[src/rtl/bresenham_line_drawer_pkg.sv]
// Shared types for the line drawer and its neighbours in the raster pipeline:
// point/triangle structs, coordinate width and the line-drawer state encoding.
package bresenham_line_drawer_pkg;

    localparam int COORD_W = 10;

    typedef struct packed {
        logic [COORD_W-1:0] x;
        logic [COORD_W-1:0] y;
    } Point2D;

    typedef struct packed {
        Point2D a;
        Point2D b;
        Point2D c;
    } Triangle2D;

    typedef enum logic [1:0] {
        ST_IDLE  = 2'd0,
        ST_SETUP = 2'd1,
        ST_PLOT  = 2'd2,
        ST_DONE  = 2'd3
    } line_state_t;

endpackage

[src/rtl/bresenham_line_drawer_step.sv]
// One Bresenham step: from the current point and error term, produce the
// next point and error. Purely combinational so it can be checked on its own.
module bresenham_step
    import bresenham_line_drawer_pkg::*;
(
    input  logic [COORD_W-1:0]        x,
    input  logic [COORD_W-1:0]        y,
    input  logic signed [COORD_W+1:0] err,
    input  logic                      sx_neg,
    input  logic                      sy_neg,
    input  logic signed [COORD_W:0]   dx,
    input  logic signed [COORD_W:0]   dy,
    output logic [COORD_W-1:0]        x_next,
    output logic [COORD_W-1:0]        y_next,
    output logic signed [COORD_W+1:0] err_next
);

    logic signed [COORD_W+2:0] e2;
    logic signed [COORD_W+2:0] dx_e2w;
    logic signed [COORD_W+2:0] dy_e2w;
    logic signed [COORD_W+1:0] dx_ew;
    logic signed [COORD_W+1:0] dy_ew;
    logic                      step_x;
    logic                      step_y;

    // Both axis decisions look at the pre-update error; the two corrections add together.
    always_comb begin
        e2       = signed'({err[COORD_W+1], err}) <<< 1;
        dx_e2w   = signed'({{2{dx[COORD_W]}}, dx});
        dy_e2w   = signed'({{2{dy[COORD_W]}}, dy});
        dx_ew    = signed'({dx[COORD_W], dx});
        dy_ew    = signed'({dy[COORD_W], dy});
        step_x   = (e2 >= dy_e2w);
        step_y   = (e2 <= dx_e2w);
        err_next = err;
        x_next   = x;
        y_next   = y;
        if (step_x) begin
            err_next = err_next + dy_ew;
            x_next   = sx_neg ? (x - 1'b1) : (x + 1'b1);
        end
        if (step_y) begin
            err_next = err_next + dx_ew;
            y_next   = sy_neg ? (y - 1'b1) : (y + 1'b1);
        end
    end

endmodule

[src/rtl/bresenham_line_drawer.sv]
// Bresenham line drawer: walks p->q one point per accepted pixel handshake.
// pixel_valid/pixel_ready: a pixel transfers on any cycle where both are high;
// while valid is high and ready is low, pixel and all internal state hold.
// Optional build macro BRESENHAM_CLIP_EN: points outside FB_WIDTH x FB_HEIGHT
// are stepped through silently (valid low, one point per cycle).
module bresenham_line_drawer
    import bresenham_line_drawer_pkg::*;
#(
    parameter int FB_WIDTH  = 640,
    parameter int FB_HEIGHT = 480
) (
    input  logic        clk,
    input  logic        rst,
    input  logic        start,
    input  Point2D      p,
    input  Point2D      q,
    input  logic        pixel_ready,
    output logic        pixel_valid,
    output Point2D      pixel,
    output logic        busy,
    output logic        done,
    output line_state_t state_dbg
);

    line_state_t               state;
    line_state_t               state_next;
    Point2D                    cur;
    Point2D                    q_r;
    logic signed [COORD_W:0]   dx_r;
    logic signed [COORD_W:0]   dy_r;
    logic signed [COORD_W+1:0] err_r;
    logic                      sx_neg_r;
    logic                      sy_neg_r;

    logic [COORD_W-1:0]        x_next;
    logic [COORD_W-1:0]        y_next;
    logic signed [COORD_W+1:0] err_next;
    logic signed [COORD_W:0]   diff_x;
    logic signed [COORD_W:0]   diff_y;
    logic signed [COORD_W:0]   abs_dx;
    logic signed [COORD_W:0]   abs_dy;
    logic                      visible;
    logic                      advance;
    logic                      at_end;

    // Reject framebuffer sizes that the coordinate width cannot address.
    if (FB_WIDTH < 1 || FB_WIDTH > (1 << COORD_W) ||
        FB_HEIGHT < 1 || FB_HEIGHT > (1 << COORD_W)) begin : g_bad_fb_dims
        $error("bresenham_line_drawer: framebuffer size out of coordinate range");
    end

    bresenham_step u_step (
        .x        (cur.x),
        .y        (cur.y),
        .err      (err_r),
        .sx_neg   (sx_neg_r),
        .sy_neg   (sy_neg_r),
        .dx       (dx_r),
        .dy       (dy_r),
        .x_next   (x_next),
        .y_next   (y_next),
        .err_next (err_next)
    );

    // Setup arithmetic and the visibility/advance decision for the current point.
    always_comb begin
        diff_x = signed'({1'b0, q_r.x}) - signed'({1'b0, cur.x});
        diff_y = signed'({1'b0, q_r.y}) - signed'({1'b0, cur.y});
        abs_dx = diff_x[COORD_W] ? -diff_x : diff_x;
        abs_dy = diff_y[COORD_W] ? -diff_y : diff_y;
        at_end = (cur == q_r);
`ifdef BRESENHAM_CLIP_EN
        visible = (int'(cur.x) < FB_WIDTH) && (int'(cur.y) < FB_HEIGHT);
        advance = visible ? pixel_ready : 1'b1;
`else
        visible = 1'b1;
        advance = pixel_ready;
`endif
    end

    // State register.
    always_ff @(posedge clk or posedge rst) begin
        if (rst) begin
            state <= ST_IDLE;
        end else begin
            state <= state_next;
        end
    end

    // Next-state logic and handshake/status outputs.
    always_comb begin
        state_next  = state;
        pixel_valid = 1'b0;
        busy        = 1'b1;
        done        = 1'b0;
        case (state)
            ST_IDLE: begin
                busy = 1'b0;
                if (start) state_next = ST_SETUP;
            end
            ST_SETUP: begin
                state_next = ST_PLOT;
            end
            ST_PLOT: begin
                pixel_valid = visible;
                if (advance && at_end) state_next = ST_DONE;
            end
            ST_DONE: begin
                done       = 1'b1;
                state_next = ST_IDLE;
            end
            default: begin
                state_next = ST_IDLE;
            end
        endcase
    end

    // Datapath: latch endpoints, derive step terms, walk the line.
    always_ff @(posedge clk or posedge rst) begin
        if (rst) begin
            cur      <= '0;
            q_r      <= '0;
            dx_r     <= '0;
            dy_r     <= '0;
            err_r    <= '0;
            sx_neg_r <= 1'b0;
            sy_neg_r <= 1'b0;
        end else begin
            case (state)
                ST_IDLE: begin
                    if (start) begin
                        cur <= p;
                        q_r <= q;
                    end
                end
                ST_SETUP: begin
                    sx_neg_r <= (q_r.x < cur.x);
                    sy_neg_r <= (q_r.y < cur.y);
                    dx_r     <= abs_dx;
                    dy_r     <= -abs_dy;
                    err_r    <= signed'({abs_dx[COORD_W], abs_dx})
                              - signed'({abs_dy[COORD_W], abs_dy});
                end
                ST_PLOT: begin
                    if (advance && !at_end) begin
                        cur.x <= x_next;
                        cur.y <= y_next;
                        err_r <= err_next;
                    end
                end
                default: begin
                end
            endcase
        end
    end

    assign pixel     = cur;
    assign state_dbg = state;

endmodule

[config.mk]
export PLATFORM = asap7
export DESIGN_NAME = bresenham_line_drawer
export DESIGN_NICKNAME = d
export VERILOG_FILES = /design/src/rtl/bresenham_line_drawer_pkg.sv /design/src/rtl/bresenham_line_drawer_step.sv /design/src/rtl/bresenham_line_drawer.sv
export SDC_FILE = /design/constraint.sdc
export NUM_CORES = 1
export LEC_CHECK = 0
export ABC_AREA = 1
export BUFFER_PORTS_ARGS = -buffer_cell BUFx2_ASAP7_75t_R
export CAP_MARGIN = 5
export CORE_UTILIZATION = 45
export CORNER = WC
export CTS_BUF_LIST = BUFx4_ASAP7_75t_R BUFx8_ASAP7_75t_R
export CTS_CLUSTER_DIAMETER = 40
export DETAILED_ROUTE_END_ITERATION = 6
export GPL_TIMING_DRIVEN = 0
export PLACE_DENSITY_LB_ADDON = 0.15
export SYNTH_ARGS = -nofsm -noshare
export SYNTH_HDL_FRONTEND = slang
export SYNTH_HIERARCHICAL = 1
export SYNTH_MINIMUM_KEEP_SIZE = 0
export SYNTH_SLANG_ARGS = --single-unit
[constraint.sdc]
# times in ps, capacitances in fF
create_clock -name clk -period 1230 [get_ports clk]
set_input_delay 123 -clock clk [delete_from_list [all_inputs] [get_ports clk]]
set_output_delay 123 -clock clk [all_outputs]
set_load 2 [all_outputs]
# [Word-level counts from Yosys, hierarchy flattened]
# Index checks and enable logic that the tools add are counted.
[totals] rom_bits=0 memories=0 register_bits=78 mem_bits_rw=0 wordCells=65 latch_bits=0
[classes] eq_ne=9 shifts=0 reduce_logical=11 n_mux=19 add_sub_neg=12 bitwise_logic=0 mul=0 n_div=0 magnitude_cmp=4
[ops] op="$mux W10" count=4
[ops] op="$mux W20" count=2
[ops] op="$pmux W20 S2" count=1
[ops] op="$mux W12" count=3
[ops] op="$neg A11 Y11" count=3
[ops] op="$add A12 B11 Y12" count=2
[ops] op="$pmux W12 S2" count=1
[ops] op="$mux W11" count=2
[ops] op="$sub A10 B10 Y11" count=2
[ops] op="$add A10 B1 Y10 const B" count=2
[ops] op="$eq A20 B20 Y1" count=1
[ops] op="$lt A10 B10 Y1" count=2
[ops] op="$sub A10 B1 Y10 const B" count=2
[ops] op="$ge A13 B11 Y1" count=1
[ops] op="$le A13 B11 Y1" count=1
[ops] op="$sub A11 B11 Y12" count=1
[ops] op="$pmux W2 S4" count=1
[ops] op="$reduce_and A4 Y1" count=2
[ops] op="$ne A2 B2 Y1 const B" count=3
[ops] op="$reduce_and A2 Y1" count=3
[ops] op="$eq A2 B2 Y1 const B" count=2
[ops] op="$mux W2" count=2
[ops] op="$ne A2 B1 Y1 const B" count=2
[ops] op="$reduce_bool A2 Y1" count=2
[ops] op="other kinds (5)" count=8

# [Logic depth before layout (Yosys ltp)]
# Gate-level depths: netlist of run 1.
[logic_depth] depth_word=6 mapped_depth=23 mapped_depth_nobuf=22

# [Cells and area by module]
# Netlist of run 1, hierarchy kept.
[modules_own_cells] module="bresenham_line_drawer" cells_each=761 seq_area_each_um2=29.189 area_per_inst_um2=95.091 n_inst=1
[modules_own_cells] module="bresenham_step" cells_each=588 seq_area_each_um2=0.000 area_per_inst_um2=60.565 n_inst=1

# [Least setup slack after synthesis of run 1]
# OpenSTA, ideal clock, no wires.
[synth_timing] kind="register to register" start="register, netlist name pixel[0]" end="register err_r[10]" setup_slack_ps=373.2 arrival_ps=820.3 t_required_ps=1193.5 path_stages_with_launch=18 period_less_slack_ps=856.8 n_path_buf=0 setup_time_ps=36.5 path_cell_list="DFFASRHQNx1 > INVx1 > NAND2x1 > FAx1 > INVx1 > FAx1 > NAND2x1 > XOR2x2 > NAND2x1 > OAI21x1 > INVx2 > XOR2x2 > OAI21x1 > OAI21x1 > AO21x2 > NAND3x1 > NAND2x1 > AOI21x1"
[synth_via] elab_chain_cells=5 word_cells_on_any_way=10
[synth_rtl] element="$sub A10 B10 Y11 or $eq A20 B20 Y1 (tied branches)" line_no="bresenham_line_drawer.sv:68, bresenham_line_drawer.sv:71"
[synth_rtl] element="$neg A11 Y11 or $logic_not A1 Y1 (tied branches)" line_no="bresenham_line_drawer.sv:70, bresenham_line_drawer.sv:145"
[synth_rtl] element="$mux W11 or $logic_and A1 B1 Y1 (tied branches)" line_no="bresenham_line_drawer.sv:70, bresenham_line_drawer.sv:145"
[synth_rtl] element="$sub A11 B11 Y12 or $ne A2 B2 Y1 (tied branches)"
[synth_rtl] element="$pmux W12 S2 or $reduce_and A2 Y1 (tied branches)"
[synth_rtl] element="to (signal assigned)" line_no="bresenham_line_drawer.sv:141" source="err_r <= signed'({abs_dx[COORD_W], abs_dx})"
[synth_rtl] element="to (signal assigned)" line_no="bresenham_line_drawer.sv:148" source="err_r <= err_next;"
[synth_rtl] element="to (decl)" line_no="bresenham_line_drawer.sv:31" source="logic signed [COORD_W+1:0] err_r;"
# Parallel ways exist; a longest one is shown, timed or not.
# A chain may end at the register's enable or synchronous reset.

# [Worst setup path after layout of run 1]
[layout_timing] start="register, netlist name pixel[0]" end="register err_r[11]"
[layout_via] elab_chain_cells=5 word_cells_on_any_way=10
[layout_rtl] element="$sub A10 B10 Y11 or $eq A20 B20 Y1 (tied branches)" line_no="bresenham_line_drawer.sv:68, bresenham_line_drawer.sv:71"
[layout_rtl] element="$neg A11 Y11 or $logic_not A1 Y1 (tied branches)" line_no="bresenham_line_drawer.sv:70, bresenham_line_drawer.sv:145"
[layout_rtl] element="$mux W11 or $logic_and A1 B1 Y1 (tied branches)" line_no="bresenham_line_drawer.sv:70, bresenham_line_drawer.sv:145"
[layout_rtl] element="$sub A11 B11 Y12 or $ne A2 B2 Y1 (tied branches)"
[layout_rtl] element="$pmux W12 S2 or $reduce_and A2 Y1 (tied branches)"
# Parallel ways exist; a longest one is shown, timed or not.

==> results of run 1 <==
[flip-flops by register name, summed over array words and instances (netlist names)]
name       count
err_r         12
sy_neg_r       1
state_dbg      2
q_r           20
dx_r          10
dy_r          11
sx_neg_r       1
pixel         20
[cells in the mapped netlist (all sizes together) (3+ instances only)]
cell	instances	area [µm²]
AND2	45	3.99
AND3	37	3.24
AO21	115	10.1
AO22	6	0.802
AO32	5	0.583
AOI21	76	8.86
AOI211	3	0.525
BUF	59	6.59
DFFASRHQN	77	29.2
FA	11	2.25
INV	220	10.1
MAJ	12	1.57
NAND2	157	14.9
NAND3	20	3.60
NOR2	187	17.2
NOR3	6	1.09
OA21	42	4.29
OAI21	115	13.4
OAI22	3	0.437
OR2	3	0.262
OR3	12	1.05
XNOR2	31	4.97
XOR2	98	15.8
[worst reg2reg max path: cells and delay by family, from the launching register on]
kind	cells	stage delay, ps
adders and majority gates	2	218
AOI/OAI and AO/OA	5	152
xor gates and xnor gates	2	103
DFF	1	114
and+or+nand+nor	5	175
buffers and inverters	3	159
[area by class of cell]
type	instances	area, µm²	area share
multi-input combinational	991	110	0.645
sequential	77	29.2	0.171
inverter	220	10.1	0.0595
buffer	59	6.59	0.0387
timing repair buffer	70	5.60	0.0329
tap	136	3.97	0.0233
tie	78	3.41	0.0200
clock buffer	11	1.20	0.00702
clock inverter	5	0.423	0.00248
[path summary, 6_finish.rpt]
| kind | cells after the start | slack (ps) | startpoint | end |
|---|---|---|---|---|
| worst min-delay path | 2 | 36 | rst | q_r[11] |
| worst max register to register | 17 | 279 | pixel[0] | err_r[11] |
| min in group clk | 2 | 49 | q[19] | q_r[19] |
| worst max-delay path | 17 | 279 | pixel[0] | err_r[11] |
| worst min register to register | 1 | 82 | dy_r[10] | dy_r[10] |
| max in group asynchronous | 3 | 1102 | rst | pixel[4] |
[metal layers]
layer	wire length, µm	track usage	up-vias
M1	-	-	4461
M2	1370	0.223	6256
M6	0	0	0
M7	0	0	-
M5	34	0.0132	0
M3	1840	0.219	428
M4	186	0.0160	33
[through the flow]
step,cells,util,area (µm²)
after floorplan,1425,-,159
after global placement,1629,0.494,168
after detailed placement,1631,0.496,169
after CTS,1647,0.501,170
after global routing,1647,0.501,170
final,1647,0.501,170
[logic make-up (layout without fill, tap and decap cells)]
group | Yosys count | in the layout | synth area share
adders and majority gates | 23 | 23 | 0.0245
xor gates and xnor gates | 129 | 129 | 0.133
AOI/OAI and AO/OA | 368 | 368 | 0.253
DFF | 77 | 77 | 0.188
and+or+nand+nor | 471 | 471 | 0.294
buffers and inverters | 279 | 365 | 0.107
other | 2 | 78 | 0.000562
==> metrics.txt, run 1 <==
status=finished, final reports clean; postcts setup bufs=0; Die X=just over 20 µm; CTS tree=done; clock tree root driver cell=BUFx4; Post-Route Setup TNS=0 ps; Final Skew=between 7 and 8 ps; Worst Setup End Kind=flip-flop; DRC Markers=0; post-CTS resize count=0; post-synthesis async set-or-reset flop share=1.00; slew at the pin closest to its max-slew limit=between 150 and 200 ps; worst-path fanout max=6; ratio of cells with drive above 1 in the final layout=0.290; port bufs=68; minimum clock period=951 ps; CTS Buf Count=9; slew margin rel.=0.427; Synth Register Bits=77; critical path startpoint category=flip-flop; Yosys cell types=45; final hold vios=0; Hold Slack=35.5 ps; worst slack, placed=slightly below 300 ps; fin nets=about 1600; unrepaired setup endpoints after global routing=false; Rows=slightly below 70; Routed WL=3420 µm; total global routing overflow=0; Longest Clk Path Bufs=2; htree depth=3; clock latency on the worst-skew pair=between 90 and 100 ps; Ys Warns=33; largest net degree at the start of global routing=38; core area=340 µm²; cells after synthesis=1349; Worst Path Required=approximately 1300 ps; via count=roughly 11000; detailed-router iteration count before antenna repair=5; Synth Flop Type=DFFASRHQNx1; Hold Crit Class=in2async; all-layer global routing usage=0.0982; Top delay family on crit path=adder cells; routed vias/inst=between 6 and 7; sequential cell area fraction in the yosys report=0.188; Max Fclk=between 1000 and 1500 MHz; first-pass GRT wire length=around 5300 µm; drt first-iter violations=~170; period utilisation layout=0.773; CP arrival=approximately 1000 ps; Worst path max stage delay=160 ps; CTS Hold Bufs=0; CP max-delay cell=FAx1; hpwl dp=2910 µm; Clock transition at path regs=roughly 40 ps; Final Wtd Congestion=0.560; Final Setup Violations=0; Sinks on Clock Net=77; Avg Cell Area, Syn=0.115 µm²; most frequent cells in the layout=INVx1 (194), NOR2x1 (173), NAND2x1 (137); vias in the first global route=~10000; synthesized area=156 µm²; Slew Limit Fails=0; Die Y=approximately 21 µm; number of fill cells=about 2000; CP cell instances=INVx1 -> NAND2x1 -> FAx1 -> INVx1 -> FAx1 -> NAND2x1 -> XOR2x2 -> NAND2x1 -> OAI21x1 -> INVx2 -> XOR2x2 -> OAI21x1 -> OAI21x1 -> AO21x2 -> NAND3x1 -> NAND2x1 -> AOI21x1; most common cell after layout, fill and taps aside=INVx1; Area growth, synth to finish=9.35%; DIE AREA=424 µm²; Crit path top cell by count=NAND2x1; Ports=slightly below 70; Antenna Violating Nets Remaining=0; total of max-cap violations=0; starting density of the core=0.458; antenna cells=0; final setup margin=279 ps; Routed wire per std cell=just over 2 µm; critical path type=reg2reg; WP buf/inv=3
Power of run 1 is not shown: default switching activity piles up to over one toggle a cycle in this logic, so the estimate is an artifact.
==> inputs of run 2 (changes only) <==
==> constraint.sdc (replaced) <==
# times in ps, capacitances in fF
create_clock -name clk -period 840 [get_ports clk]
set_input_delay 84 -clock clk [delete_from_list [all_inputs] [get_ports clk]]
set_output_delay 84 -clock clk [all_outputs]
set_load 2 [all_outputs]
==> metrics.txt, run 2 (synthesis gave the netlist of run 1 again) <==
status=finished, final reports clean (unchanged); port bufs=68 (unchanged); Routed wire per std cell=2.05 µm (was 2.08 µm); CTS tree=done (unchanged); drt first-iter violations=191 (was 172); clock tree root driver cell=BUFx4 (unchanged); worst slack, placed=-70.1 ps (was 290 ps); worst flop-to-flop path startpoint=err_r[10] (was pixel[0]); Slew Limit Fails=0 (unchanged); Post-Route Setup TNS=0 ps (unchanged); Final Wtd Congestion=0.565 (was 0.560); htree depth=3 (unchanged); detailed-router iteration count before antenna repair=4 (was 5); storage element area=29.2 µm² (unchanged); Critical Path End=err_r[8] (was err_r[11]); hpwl dp=2900 µm (was 2910 µm); starting density of the core=0.458 (unchanged); Worst Path Required=916 ps (was 1297 ps); Longest Clk Path Bufs=2 (unchanged); most common cell after layout, fill and taps aside=INVx1 (unchanged); Routed WL=3450 µm (was 3420 µm); Die Y=20.6 µm (unchanged); number of fill cells=1990 (was 1962); Ports=69 (unchanged); worst-path fanout max=8 (was 6); vias in the first global route=10300 (about the same); multi-input logic area=110 µm² (unchanged); Rows=68 (unchanged); antenna cells=0 (unchanged); Worst Setup End Kind=flip-flop (unchanged); total global routing overflow=0 (unchanged); final hold vios=0 (unchanged); clock latency on the worst-skew pair=99 ps (was 98 ps); Final Setup Violations=0 (unchanged); period utilisation layout=0.961 (was 0.773); Clock transition at path regs=42 ps (was 41 ps); critical path startpoint category=flip-flop (unchanged); final setup margin=33.0 ps (was 279 ps); fin nets=1597 (was 1561); core area=340 µm² (unchanged); CTS Buf Count=9 (unchanged); Area growth, synth to finish=11.2% (was 9.35%); total of max-cap violations=0 (unchanged); WL M2=1370 µm (about the same); Die X=20.6 µm (unchanged); CP arrival=883 ps (was 1018 ps); minimum clock period=807 ps (was 951 ps); routed vias/inst=6.69 (was 6.79); Final Skew=8.02 ps (was 7.91 ps); FF-to-FF setup slack=33 ps (was 279 ps); most frequent cells in the layout=INVx1 (182), NOR2x1 (173), NAND2x1 (137) (was INVx1 (194), NOR2x1 (173), NAND2x1 (137)); DRC Markers=0 (unchanged); slew at the pin closest to its max-slew limit=179 ps (was 183 ps); slew margin rel.=0.441 (was 0.427); critical path type=reg2reg (unchanged); M4 wire len=208 µm (was 186 µm); largest net degree at the start of global routing=37 (was 38); Hold Crit Class=in2reg (was in2async); Worst R2R End=err_r[8] (was err_r[11]); ratio of cells with drive above 1 in the final layout=0.314 (was 0.290); DIE AREA=424 µm² (unchanged); Max Fclk=1240 MHz (was 1050 MHz); all-layer global routing usage=0.0986 (was 0.0982); crit path launch=err_r[10] (was pixel[0]); first-pass GRT wire length=5380 µm (was 5330 µm); Antenna Violating Nets Remaining=0 (unchanged); DR WL M3=1830 µm (was 1840 µm); Sinks on Clock Net=77 (unchanged); via count=11300 (was 11200); r2r worst-path depth=23 (was 17); unrepaired setup endpoints after global routing=false (unchanged)
-- run 2: worst min path at each step --
stage,start,to,slack [ps],cells past startpoint
floorplan,err_r[8],err_r[8],79,1
global placement,err_r[8],err_r[8],83,1
detailed placement,err_r[8],err_r[8],84,1
CTS,q[7],q_r[7],6,2
global route,q[1],q_r[1],0.09,2
finish,q[7],q_r[7],9,2
-- run 2: layout make-up --
cell class | count | area share
Buffer | 58 | 0.0378
Clock buffer | 11 | 0.00691
Clock inverter | 5 | 0.00244
Inverter | 220 | 0.0595
Multi-Input combinational cell | 991 | 0.634
Sequential cell | 77 | 0.169
Tap cell | 136 | 0.0229
Tie cell | 78 | 0.0197
Timing Repair Buffer | 107 | 0.0484
-- run 2: repair_timing --
| action | CTS | global route |
|---|---|---|
| pin swaps | 4 | 15 |
| gates resized for setup | 5 | 10 |
| hold buffers | 1 | 0 |
| endpoints found under the hold margin | 11 | 0 |
| cloned | 0 | 0 |
| setup buffers | 8 | 28 |
| endpoints found under the setup margin | 9 | 8 |
-- run 2: critical path: stages, from the launching register on --
cell and delay (ps):
DFFASRHQNx1 110, INVx2 25, BUFx12f 29, INVx4 12, OAI21x1 33, NAND2x1 28, NOR2x2 25, AOI21x1 25
AOI21x1 41, BUFx12 50, BUFx3 47, NOR2x2 27, OAI21x1 50, NAND2x1 26, NAND2x1 29, OAI21x1 36
OAI21x1 39, INVx2 17, OAI21x1 20, NAND2x1 17, AOI21x1 21, OA21x2 38, OAI21x1 19, OAI21x1 13
-- run 2: metal layers --
metal,global-route usage,share of wire,up-vias
M5,0.0136,0.0099,0
M7,0,0,-
M2,0.226,0.40,6266
M3,0.219,0.53,425
M1,-,-,4532
M4,0.0144,0.060,31
M6,0,0,0
-- run 2: through the flow --
stage | hold WS (ps) | cells | util | area [µm²]
after global routing | 0.0899 | 1683 | 0.509 | 173
after detailed placement | 83.9 | 1631 | 0.496 | 169
after CTS | 5.79 | 1656 | 0.503 | 171
after floorplan | 78.7 | 1425 | - | 159
final | 8.85 | 1683 | 0.509 | 173
after global placement | 83.4 | 1629 | 0.494 | 168
Power of run 2 is left out for the same reason.
